<file path="src/rtl/mvm_uart_pkg.sv">
`default_nettype none
// ============================================================================
//  Module      : mvm_uart_pkg
//  Description : Shared geometry, derived bus widths, element/vector typedefs
//                and FSM state encodings for the UART-attached matrix-vector
//                multiplier.
//  Revision    : 1.0  initial release
// ============================================================================
package mvm_uart_pkg;

  localparam int BITS_PER_WORD = 8;
  localparam int R             = 8;
  localparam int C             = 8;
  localparam int W_X           = 4;
  localparam int W_K           = 3;
  localparam int W_Y_OUT       = 32;

  localparam int W_BUS_KX     = R*C*W_K + C*W_X;
  localparam int W_BUS_Y      = R*W_Y_OUT;
  localparam int W_Y          = W_X + W_K + $clog2(C);
  localparam int NUM_WORDS_RX = (W_BUS_KX + BITS_PER_WORD - 1) / BITS_PER_WORD;
  localparam int NUM_WORDS_TX = (W_BUS_Y + BITS_PER_WORD - 1) / BITS_PER_WORD;

  // Packed row-major layouts: element [r][c] sits at bit (r*C+c)*W_K.
  typedef logic [W_K-1:0]                k_elem_t;
  typedef k_elem_t [R-1:0][C-1:0]        k_mat_t;
  typedef logic [W_X-1:0]                x_elem_t;
  typedef x_elem_t [C-1:0]               x_vec_t;
  typedef logic [R-1:0][W_Y_OUT-1:0]     y_vec_t;

  typedef enum logic [1:0] {
    RX_IDLE  = 2'd0,
    RX_START = 2'd1,
    RX_DATA  = 2'd2,
    RX_STOP  = 2'd3
  } rx_state_e;

  typedef enum logic [0:0] {
    TX_IDLE = 1'b0,
    TX_SEND = 1'b1
  } tx_state_e;

endpackage
`default_nettype wire

</file>
<file path="src/rtl/mvm_uart_axis_mvm.sv">
`default_nettype none
// ============================================================================
//  Module      : axis_mvm
//  Description : Signed matrix-vector multiply y = K*x behind AXI-Stream
//                handshakes. Result is registered and held until accepted.
//  Ports       : clk, rst                      clock / sync active-high reset
//                s_axis_kx_tvalid/tready/tdata packed K matrix + x vector in
//                m_axis_y_tvalid/tready/tdata  packed sign-extended y out
//  Revision    : 1.0  initial release
// ============================================================================
module axis_mvm
  import mvm_uart_pkg::*;
(
  input  logic                clk,
  input  logic                rst,
  input  logic                s_axis_kx_tvalid,
  output logic                s_axis_kx_tready,
  input  logic [W_BUS_KX-1:0] s_axis_kx_tdata,
  output logic                m_axis_y_tvalid,
  input  logic                m_axis_y_tready,
  output logic [W_BUS_Y-1:0]  m_axis_y_tdata
);

  localparam int W_P = W_K + W_X;

  k_mat_t                  w_k;
  x_vec_t                  w_x;
  logic [R-1:0][W_Y-1:0]   w_y;
  logic                    w_ready;
  logic                    r_valid;
  y_vec_t                  r_y;

  assign w_k = s_axis_kx_tdata[R*C*W_K-1:0];
  assign w_x = s_axis_kx_tdata[W_BUS_KX-1:R*C*W_K];

  // Output register may be overwritten when empty or being drained this cycle.
  assign w_ready          = !r_valid || m_axis_y_tready;
  assign s_axis_kx_tready = w_ready;
  assign m_axis_y_tvalid  = r_valid;
  assign m_axis_y_tdata   = r_y;

  // Operands are sign-extended to the product width, so the low W_P bits of
  // an unsigned multiply equal the signed product; then extended to W_Y.
  always_comb begin
    for (int r = 0; r < R; r++) begin
      w_y[r] = '0;
      for (int c = 0; c < C; c++) begin
        logic [W_P-1:0] w_ke;
        logic [W_P-1:0] w_xe;
        logic [W_P-1:0] w_prod;
        w_ke   = {{(W_P-W_K){w_k[r][c][W_K-1]}}, w_k[r][c]};
        w_xe   = {{(W_P-W_X){w_x[c][W_X-1]}}, w_x[c]};
        w_prod = w_ke * w_xe;
        w_y[r] = w_y[r] + {{(W_Y-W_P){w_prod[W_P-1]}}, w_prod};
      end
    end
  end

  always_ff @(posedge clk) begin
    if (rst) begin
      r_valid <= 1'b0;
    end else if (s_axis_kx_tvalid && w_ready) begin
      r_valid <= 1'b1;
      for (int r = 0; r < R; r++) begin
        r_y[r] <= {{(W_Y_OUT-W_Y){w_y[r][W_Y-1]}}, w_y[r]};
      end
    end else if (m_axis_y_tready) begin
      r_valid <= 1'b0;
    end
  end

endmodule
`default_nettype wire

</file>
<file path="src/rtl/mvm_uart_system.sv">
`default_nettype none
// ============================================================================
//  Module      : uart_rx
//  Description : 8N1 UART receiver with packet assembly. Bytes fill the kx
//                bus LSB-first; a full packet is presented on m_valid/m_data
//                and held until m_ready. Bytes arriving while held, and bytes
//                with a bad stop bit, are discarded.
//  Ports       : clk, rst, i_rx, m_valid, m_ready, m_data
//  Revision    : 1.0  initial release
// ============================================================================
module uart_rx
  import mvm_uart_pkg::*;
#(
  parameter int CLOCKS_PER_PULSE = 868
) (
  input  logic                clk,
  input  logic                rst,
  input  logic                i_rx,
  output logic                m_valid,
  input  logic                m_ready,
  output logic [W_BUS_KX-1:0] m_data
);

  localparam int W_CNT = $clog2(CLOCKS_PER_PULSE) + 1;
  localparam int W_BIT = $clog2(BITS_PER_WORD);
  localparam int W_IDX = $clog2(NUM_WORDS_RX);
  localparam int W_BUF = NUM_WORDS_RX * BITS_PER_WORD;

  localparam logic [W_CNT-1:0] c_full      = W_CNT'(CLOCKS_PER_PULSE - 1);
  localparam logic [W_CNT-1:0] c_half      = W_CNT'(CLOCKS_PER_PULSE/2 - 1);
  localparam logic [W_BIT-1:0] c_last_bit  = W_BIT'(BITS_PER_WORD - 1);
  localparam logic [W_IDX-1:0] c_last_word = W_IDX'(NUM_WORDS_RX - 1);

  rx_state_e                r_state;
  logic [1:0]               r_sync;
  logic [W_CNT-1:0]         r_cnt;
  logic [W_BIT-1:0]         r_bit;
  logic [BITS_PER_WORD-1:0] r_shift;
  logic [W_IDX-1:0]         r_word;
  logic [W_BUF-1:0]         r_buf;
  logic                     r_valid;
  logic                     w_rx;

  // Two-flop synchronizer: rx comes straight from a board pin.
  assign w_rx    = r_sync[1];
  assign m_valid = r_valid;
  assign m_data  = r_buf[W_BUS_KX-1:0];

  always_ff @(posedge clk) begin
    if (rst) begin
      r_sync  <= 2'b11;
      r_state <= RX_IDLE;
      r_cnt   <= '0;
      r_bit   <= '0;
      r_shift <= '0;
      r_word  <= '0;
      r_valid <= 1'b0;
    end else begin
      r_sync <= {r_sync[0], i_rx};
      if (r_valid && m_ready) begin
        r_valid <= 1'b0;
      end
      case (r_state)
        RX_IDLE: begin
          r_cnt <= '0;
          if (!w_rx) begin
            r_state <= RX_START;
          end
        end
        RX_START: begin
          // Re-check mid start bit; a high line here was a glitch.
          if (r_cnt == c_half) begin
            r_cnt   <= '0;
            r_bit   <= '0;
            r_state <= w_rx ? RX_IDLE : RX_DATA;
          end else begin
            r_cnt <= r_cnt + 1'b1;
          end
        end
        RX_DATA: begin
          if (r_cnt == c_full) begin
            r_cnt   <= '0;
            r_shift <= {w_rx, r_shift[BITS_PER_WORD-1:1]};
            if (r_bit == c_last_bit) begin
              r_state <= RX_STOP;
            end else begin
              r_bit <= r_bit + 1'b1;
            end
          end else begin
            r_cnt <= r_cnt + 1'b1;
          end
        end
        RX_STOP: begin
          if (r_cnt == c_full) begin
            r_cnt   <= '0;
            r_state <= RX_IDLE;
            // Keep the byte only with a valid stop bit and no packet pending.
            if (w_rx && !r_valid) begin
              r_buf[r_word*BITS_PER_WORD +: BITS_PER_WORD] <= r_shift;
              if (r_word == c_last_word) begin
                r_word  <= '0;
                r_valid <= 1'b1;
              end else begin
                r_word <= r_word + 1'b1;
              end
            end
          end else begin
            r_cnt <= r_cnt + 1'b1;
          end
        end
        default: r_state <= RX_IDLE;
      endcase
    end
  end

endmodule

// ============================================================================
//  Module      : uart_tx
//  Description : Serialises a latched y bus as back-to-back UART frames
//                (start, 8 data LSB first, 2 stop bits). Ready only when idle.
//  Ports       : clk, rst, s_valid, s_ready, s_data, o_tx
//  Revision    : 1.0  initial release
// ============================================================================
module uart_tx
  import mvm_uart_pkg::*;
#(
  parameter int CLOCKS_PER_PULSE = 868
) (
  input  logic               clk,
  input  logic               rst,
  input  logic               s_valid,
  output logic               s_ready,
  input  logic [W_BUS_Y-1:0] s_data,
  output logic               o_tx
);

  localparam int W_CNT   = $clog2(CLOCKS_PER_PULSE) + 1;
  localparam int W_FRAME = BITS_PER_WORD + 3;
  localparam int W_BIT   = $clog2(W_FRAME);
  localparam int W_IDX   = $clog2(NUM_WORDS_TX);
  localparam int W_BUF   = NUM_WORDS_TX * BITS_PER_WORD;

  localparam logic [W_CNT-1:0] c_full       = W_CNT'(CLOCKS_PER_PULSE - 1);
  localparam logic [W_BIT-1:0] c_last_fbit  = W_BIT'(W_FRAME - 1);
  localparam logic [W_IDX-1:0] c_last_word  = W_IDX'(NUM_WORDS_TX - 1);

  tx_state_e          r_state;
  logic [W_CNT-1:0]   r_cnt;
  logic [W_BIT-1:0]   r_bit;
  logic [W_IDX-1:0]   r_word;
  logic [W_FRAME-1:0] r_frame;
  logic [W_BUF-1:0]   r_buf;
  logic               r_ready;
  logic               r_tx;
  logic [W_BUF-1:0]   w_pad;

  assign w_pad   = W_BUF'(s_data);
  assign s_ready = r_ready;
  assign o_tx    = r_tx;

  // r_frame[0] is always the bit currently on the line; r_buf holds the
  // bytes still to be framed, next one in the low byte.
  always_ff @(posedge clk) begin
    if (rst) begin
      r_state <= TX_IDLE;
      r_cnt   <= '0;
      r_bit   <= '0;
      r_word  <= '0;
      r_ready <= 1'b1;
      r_tx    <= 1'b1;
    end else begin
      case (r_state)
        TX_IDLE: begin
          r_tx <= 1'b1;
          if (s_valid && r_ready) begin
            r_frame <= {2'b11, w_pad[BITS_PER_WORD-1:0], 1'b0};
            r_buf   <= w_pad >> BITS_PER_WORD;
            r_tx    <= 1'b0;
            r_cnt   <= '0;
            r_bit   <= '0;
            r_word  <= '0;
            r_ready <= 1'b0;
            r_state <= TX_SEND;
          end
        end
        TX_SEND: begin
          if (r_cnt == c_full) begin
            r_cnt <= '0;
            if (r_bit == c_last_fbit) begin
              if (r_word == c_last_word) begin
                r_state <= TX_IDLE;
                r_ready <= 1'b1;
                r_tx    <= 1'b1;
              end else begin
                r_word  <= r_word + 1'b1;
                r_frame <= {2'b11, r_buf[BITS_PER_WORD-1:0], 1'b0};
                r_buf   <= r_buf >> BITS_PER_WORD;
                r_tx    <= 1'b0;
                r_bit   <= '0;
              end
            end else begin
              r_bit   <= r_bit + 1'b1;
              r_frame <= r_frame >> 1;
              r_tx    <= r_frame[1];
            end
          end else begin
            r_cnt <= r_cnt + 1'b1;
          end
        end
        default: r_state <= TX_IDLE;
      endcase
    end
  end

endmodule

// ============================================================================
//  Module      : mvm_uart_system
//  Description : UART-attached matrix-vector multiplier. Receives packed K
//                and x over rx, computes y = K*x, returns packed y over tx.
//  Ports       : clk   system clock
//                rstn  synchronous reset, active HIGH despite the name
//                rx    UART serial input (idle high)
//                tx    UART serial output (idle high)
//  Revision    : 1.0  initial release
// ============================================================================
module mvm_uart_system
  import mvm_uart_pkg::*;
#(
  parameter int CLOCKS_PER_PULSE = 868
) (
  input  logic clk,
  input  logic rstn,
  input  logic rx,
  output logic tx
);

  logic                w_kx_valid;
  logic                w_kx_ready;
  logic [W_BUS_KX-1:0] w_kx_data;
  logic                w_y_valid;
  logic                w_y_ready;
  logic [W_BUS_Y-1:0]  w_y_data;

  uart_rx #(
    .CLOCKS_PER_PULSE (CLOCKS_PER_PULSE)
  ) UART_RX (
    .clk     (clk),
    .rst     (rstn),
    .i_rx    (rx),
    .m_valid (w_kx_valid),
    .m_ready (w_kx_ready),
    .m_data  (w_kx_data)
  );

  axis_mvm AXIS_MVM (
    .clk              (clk),
    .rst              (rstn),
    .s_axis_kx_tvalid (w_kx_valid),
    .s_axis_kx_tready (w_kx_ready),
    .s_axis_kx_tdata  (w_kx_data),
    .m_axis_y_tvalid  (w_y_valid),
    .m_axis_y_tready  (w_y_ready),
    .m_axis_y_tdata   (w_y_data)
  );

  uart_tx #(
    .CLOCKS_PER_PULSE (CLOCKS_PER_PULSE)
  ) UART_TX (
    .clk     (clk),
    .rst     (rstn),
    .s_valid (w_y_valid),
    .s_ready (w_y_ready),
    .s_data  (w_y_data),
    .o_tx    (tx)
  );

endmodule
`default_nettype wire

</file>
<file path="config.mk">
export PLATFORM = ihp-sg13g2
export DESIGN_NAME = mvm_uart_system
export DESIGN_NICKNAME = d
export VERILOG_FILES = /design/src/rtl/mvm_uart_pkg.sv /design/src/rtl/mvm_uart_axis_mvm.sv /design/src/rtl/mvm_uart_system.sv
export SDC_FILE = /design/constraint.sdc
export NUM_CORES = 2
export LEC_CHECK = 0
export BUFFER_PORTS_ARGS = -buffer_cell sg13g2_buf_4
export CAP_MARGIN = 20
export CORE_UTILIZATION = 35
export DETAILED_ROUTE_END_ITERATION = 6
export GPL_TIMING_DRIVEN = 0
export RECOVER_POWER = 50
export SLEW_MARGIN = 10
export SYNTH_ARGS = -nofsm -noshare
export SYNTH_HDL_FRONTEND = slang
export SYNTH_SLANG_ARGS = --single-unit
</file>
<file path="constraint.sdc">
create_clock -name clk -period 5.4 [get_ports clk]
set_input_delay 0.27 -clock clk [delete_from_list [all_inputs] [get_ports clk]]
set_output_delay 0.27 -clock clk [all_outputs]
set_load 0.005 [all_outputs]
</file>
Yosys cells after proc, flatten, opt, wreduce, memory -nomap -nowiden
Index checks and enable logic that the tools add are counted.

Bits in registers: 627. Word-level logic and storage cells: 260.

Add/sub/neg operators: 63. Equal/unequal tests: 22. Shifts and indexed selects: 2. Multiplexer cells: 61. Reductions and logical operators: 21. Bitwise operators: 2. $mul: 64.

Operator list (count): two-way mux 256 bit (4); one-hot mux 256 bit (2 select lines) (1); adder 10 bit (48); multiplier 3 x 4 -> 7 bit (64); bitwise mux 224 bit (1); variable shift 8 x 34 -> 224 bit (first input constant) (1); indexed part select 8 x 34 -> 224 bit (1); two-way mux 11 bit (8); adder 7 x 7 -> 8 bit (8); one-hot mux 11 bit (2 select lines) (2); negation 8 -> 34 bit (1); one-hot mux 11 bit (3 select lines) (1); two-way mux 5 bit (5); adder 11 x 1 -> 11 bit (second input constant) (2); == test 11 x 10 -> 1 bit (second input constant) (2); AND reduction 4 bit (5); two-way mux 1 bit (19); two-way mux 4 bit (4); two-way mux 2 bit (6); inequality test 2 bit (second input constant) (6); == test 11 x 9 -> 1 bit (second input constant) (1); adder 5 x 1 -> 5 bit (second input constant) (2); == test 5 bit (second input constant) (2); inequality test 2 x 1 -> 1 bit (second input constant) (5); other kinds (23) (36).

Longest topological paths before layout
Word-level depth: 8. Depth in mapped cells: 29.

Hierarchy
A second synthesis with hierarchy kept.

Cell total of the unflattened synthesis: 10510. Area, all modules: 135300.7 sq um.

By module, submodules not included: axis_mvm (cells each 8601, seq. area each 3968.1 sq um, area each 89748.8 sq um, instances 1); uart_tx (cells each 1026, seq. area each 13765.9 sq um, area each 26027.1 sq um, instances 1); uart_rx (cells each 883, seq. area each 12541.1 sq um, area each 19524.8 sq um, instances 1).

Least setup slack after synthesis
Ideal clock, no wire load.

Path kind: register to register. Start point: register UART_RX.r_buf[198] (netlist: UART_RX.m_data[198]). End point: register AXIS_MVM.r_y (netlist bit AXIS_MVM.m_axis_y_tdata[168]). Path slack: 2.173 ns. Library setup time: 0.126 ns. Data arrival time: 3.100 ns. Cell stages (with the launch flop): 25. Clock period less this slack: 3.227 ns. Data required time: 5.274 ns. Buffers on the path: 5. Path through: dfrbpq_1 > buf_8 > and2_1 > buf_2 > or4_1 > nand4_1 > buf_2 > xor2_1 > mux2_1 > or4_1 > a221oi_1 > buf_2 > xnor2_1 > xor2_1 > xnor2_1 > a221oi_1 > nor2_2 > o21ai_1 > a21o_1 > buf_4 > o21ai_1 > or4_1 > a221oi_1 > xor2_1 > o21ai_1.

Cells in the longest elaborated chain, start to end: 8.

RTL lines: start, declared (RTL line mvm_uart_system.sv:40) `logic [W_BUF-1:0] r_buf;`; start signal, assigned by index (RTL line mvm_uart_system.sv:99) `r_buf[r_word*BITS_PER_WORD +: BITS_PER_WORD] <= r_shift;`; multiplier 3 x 4 -> 7 bit (RTL line mvm_uart_axis_mvm.sv:53) `w_prod = w_ke * w_xe;`; adder 7 x 7 -> 8 bit (RTL line mvm_uart_axis_mvm.sv:54) `w_y[r] = w_y[r] + {{(W_Y-W_P){w_prod[W_P-1]}}, w_prod};`; adder 10 bit (6 in series) (RTL line mvm_uart_axis_mvm.sv:54); end signal, assigned by index (RTL line mvm_uart_axis_mvm.sv:65) `r_y[r] <= {{(W_Y_OUT-W_Y){w_y[r][W_Y-1]}}, w_y[r]};`; end, declared (RTL line mvm_uart_axis_mvm.sv:31) `y_vec_t r_y;`.

No other way between the ends. A chain may end at the register's enable or synchronous reset.

Worst setup path after layout
Start point: register UART_RX.r_buf[205] (netlist: UART_RX.m_data[205]). End point: register AXIS_MVM.m_axis_y_tdata[201] (netlist name).

Cells in the longest elaborated chain, start to end: 6.

RTL lines (RTL line): multiplier 3 x 4 -> 7 bit (mvm_uart_axis_mvm.sv:53); adder 10 bit (5 in series) (mvm_uart_axis_mvm.sv:54).

No other way between the ends.

==> impl_metrics.ini <==
[clock_network]
cts_htree_levels = 4
cts.reportedPaths.clkPinSlew_ns = 0.03
clkLatencyLatePin_ns = 0.42
cts_made_buffers = 92
cts.path.max_buffers = 3
cts_tree = built
tritoncts_num_sinks = 598
clock_tree.root_cell = buf_16

[setup_path]
crit_path_max_incr_delay_ns = 0.48
worst_path_max_delay_cell = xnor2_1
crit_path_start_kind = register
worst-setup-path-type = register to register
worst-path-max-fanout = 8
critPathMostFrequentCell = buf_1
cp-end-kind = register
worst-endpoint-required_ns = 5.63
arrival_ns = 5.47

[route]
antenna_violating_nets_post_route = 0
drt-initial-drc-count = 6977
routed_via_density = 6.50
drt_drc_violations_left = 0
first_pass_iters = 5
num_vias = 75600
avgRoutedWirePerCell_um = 33.7
route.final.wire_length_um = 392000

[pwr]
report.power.total_mw = 10.6
cellLeakagePower_nw = 14200
power.density_nw_per_um2 = 75.7
worst_ir_drop_vdd_v = 0.00436

[grt]
gr-usage-all-layers_pct = 12.0
gr-usage-metal2_pct = 26.8
global_route.overflow_total = 0
grt_use_metal4_pct = 1.71
global_route_track_usage_on_metal3_pct = 20.0
grt_antenna_before_repair = 8
via_count_of_the_first_global_routing_pass = 68700
grt_max_degree = 17
globalRoute.busiestLayer = Metal2
grt_pass1_wl_um = 547000

[place]
finalWeightedCongestion = 0.571
numPlacedInstances = 11500
dp.final_hpwl_um = 326000
dp_worst_setup_slack_ns = -0.464
port_buffers = 2

[cells_and_area]
final_core_density_pct = 39.1
layout.cells.non_filler = 11600
n_fill_cell = 23500
layout.nets = 11600
layout-drive-gt1-share_pct = 7.12
synthToLayoutAreaGrowth_pct = 11.0

[yosys]
warnings_from_yosys = 1
syn-instance-count = 10300
synth.largest_area_cell = dfrbpq_1
synthTopCellsByCount = 1548 x nand2_1, 1252 x o21ai_1, 904 x xnor2_1
synth_top_area_share_pct = 23.2
ys_ff_latch = 598
syn_area_per_cell_um2 = 12.3
post_synth_num_cell_types = 42
synthMostInstantiatedCell = nand2_1
synth_area_leaders = dfrbpq_1 23%, xnor2_1 10%, o21ai_1 9.0%, nand2_1 8.9%, a21oi_1 6.1%
synth_sequential_area_ratio_pct = 23.2
netlist_area_um2 = 126000
ys.flop_type = dfrbpq_1

[die]
dieWidth_um = 635
io_pins = 4
num_tap_cells = 0
starting_density_pct = 35.2
floorplan.core_area_um2 = 358000
design.die.area_um2 = 403000
core.rowCount = 158
die_h_um = 635

[sta]
finalMaxSlewViolations = 0
max_slew.worst_pin.slew_ns = 0.785
post_route_skew_ns = 0.0823
hold_violations = 0
rsz_0062_raised_after_global_routing = false
worst_slew_margin_rel_pct = 68.7
fin_crit_sh_pct = 96.9
number_of_max_fanout_violations_in_the_final_report = 2
achievable-frequency_mhz = 191
final_critical_path_setup_slack_ns = 0.169
setup-violations-final = 0
fin_crit_ns = 5.23
fin_setup_tns_ns = 0

[status]
failed_checks = max-fanout violations
status = complete, but fails checks

[hold_path]
hold_path_class = register to register

[job]
cap_violations = 0
-- cells by family after synthesis --
family | count (synthesis) | synth area share (%)
DFF | 598 | 23.2
and+or+nand+nor | 4009 | 26.8
AOI/OAI and AO/OA | 2636 | 20.4
buffers and inverters | 1620 | 12.7
muxes | 154 | 2.22
other | 1 | 0.00576
xor gates and xnor gates | 1272 | 14.6
-- layer usage --
layer | routed length [um] | up-vias | part of all wire (%)
Metal4 | 46200 | 224 | 12
Metal2 | 164000 | 34600 | 42
Metal5 | 4570 | - | 1.2
Metal1 | - | 36500 | -
Metal3 | 177000 | 4272 | 45
-- path summary, 6_finish.rpt --
| kind | from | depth (start not counted) | end | slack, ns |
|---|---|---|---|---|
| max | UART_RX.m_data[205] | 29 | AXIS_MVM.m_axis_y_tdata[201] | 0.17 |
| min reg2reg | AXIS_MVM.m_axis_y_tdata[168] | 2 | AXIS_MVM.m_axis_y_tdata[168] | 0.28 |
| min | AXIS_MVM.m_axis_y_tdata[168] | 2 | AXIS_MVM.m_axis_y_tdata[168] | 0.28 |
| max reg2reg | UART_RX.m_data[205] | 29 | AXIS_MVM.m_axis_y_tdata[201] | 0.17 |
-- where the power goes --
part           switching (mW)  internal (mW)
clock                    1.52           2.61
sequential             0.0354           6.12
combinational           0.200         0.0810
-- placed cells by master, fill, tap and decap left out, types with 85 or more instances in the layout --
| cell | count |
|---|---|
| a21o_1 | 210 |
| a21oi_1 | 838 |
| a221oi_1 | 118 |
| a22oi_1 | 196 |
| and2_1 | 309 |
| buf_1 | 1375 |
| buf_16 | 116 |
| buf_2 | 321 |
| buf_4 | 132 |
| buf_8 | 167 |
| dfrbpq_1 | 598 |
| inv_1 | 223 |
| mux2_1 | 154 |
| nand2_1 | 1548 |
| nand2b_1 | 236 |
| nand3_1 | 267 |
| nand3b_1 | 85 |
| nand4_1 | 118 |
| nor2_1 | 680 |
| nor2b_1 | 203 |
| nor3_1 | 156 |
| o21ai_1 | 1252 |
| or2_1 | 140 |
| tiehi | 598 |
| xnor2_1 | 904 |
| xor2_1 | 368 |
-- through the flow --
| step | hold WS, ns | cell area [um^2] |
|---|---|---|
| detailed placement | 0.277 | 135000 |
| global placement | 0.271 | 130000 |
| finish | 0.281 | 140000 |
| floorplan | 0.260 | 130000 |
| CTS | 0.206 | 139000 |
| global route | 0.208 | 140000 |
-- flip-flops by register name (all words and copies together), names as in the netlist, 3 cells and up --
signal / cells
AXIS_MVM.m_axis_y_tdata: 80
UART_RX.m_data: 224
UART_RX.r_bit: 3
UART_RX.r_cnt: 11
UART_RX.r_shift: 8
UART_RX.r_word: 5
UART_TX.r_bit: 4
UART_TX.r_buf: 228
UART_TX.r_cnt: 11
UART_TX.r_frame: 10
UART_TX.r_word: 5
-- what timing repair did --
action / in CTS / in global routing
hold endpoints to repair: 1 / 0
gates cloned: 0 / 0
hold buffers: 1 / 0
setup buffers: 6 / 41
gates resized for setup: 11 / 40
pin swaps: 7 / 39
setup endpoints to repair: 9 / 25
-- layout make-up --
cell class,instances,area (um^2),share of cell area [%]
inverters,240,1340,0.958
repair buffers,637,5030,3.60
multi-input cells,8071,80900,57.8
clock buffers,97,4400,3.14
clock inverters,1,7.26,0.00519
diodes,2,10.9,0.00778
flip-flops and latches,598,29300,20.9
tie cells,598,4340,3.10
plain buffers,1380,14600,10.4
-- worst max-delay path: cells and delay by family, from the launching register on --
family	cells	cell delay (ns)
flops	1	0.18
simple gates	4	0.48
mux	1	0.17
compound gates	6	0.65
xor+xnor	5	1.50
buf+inv	13	2.12
Power figures use the tool's default switching activity.
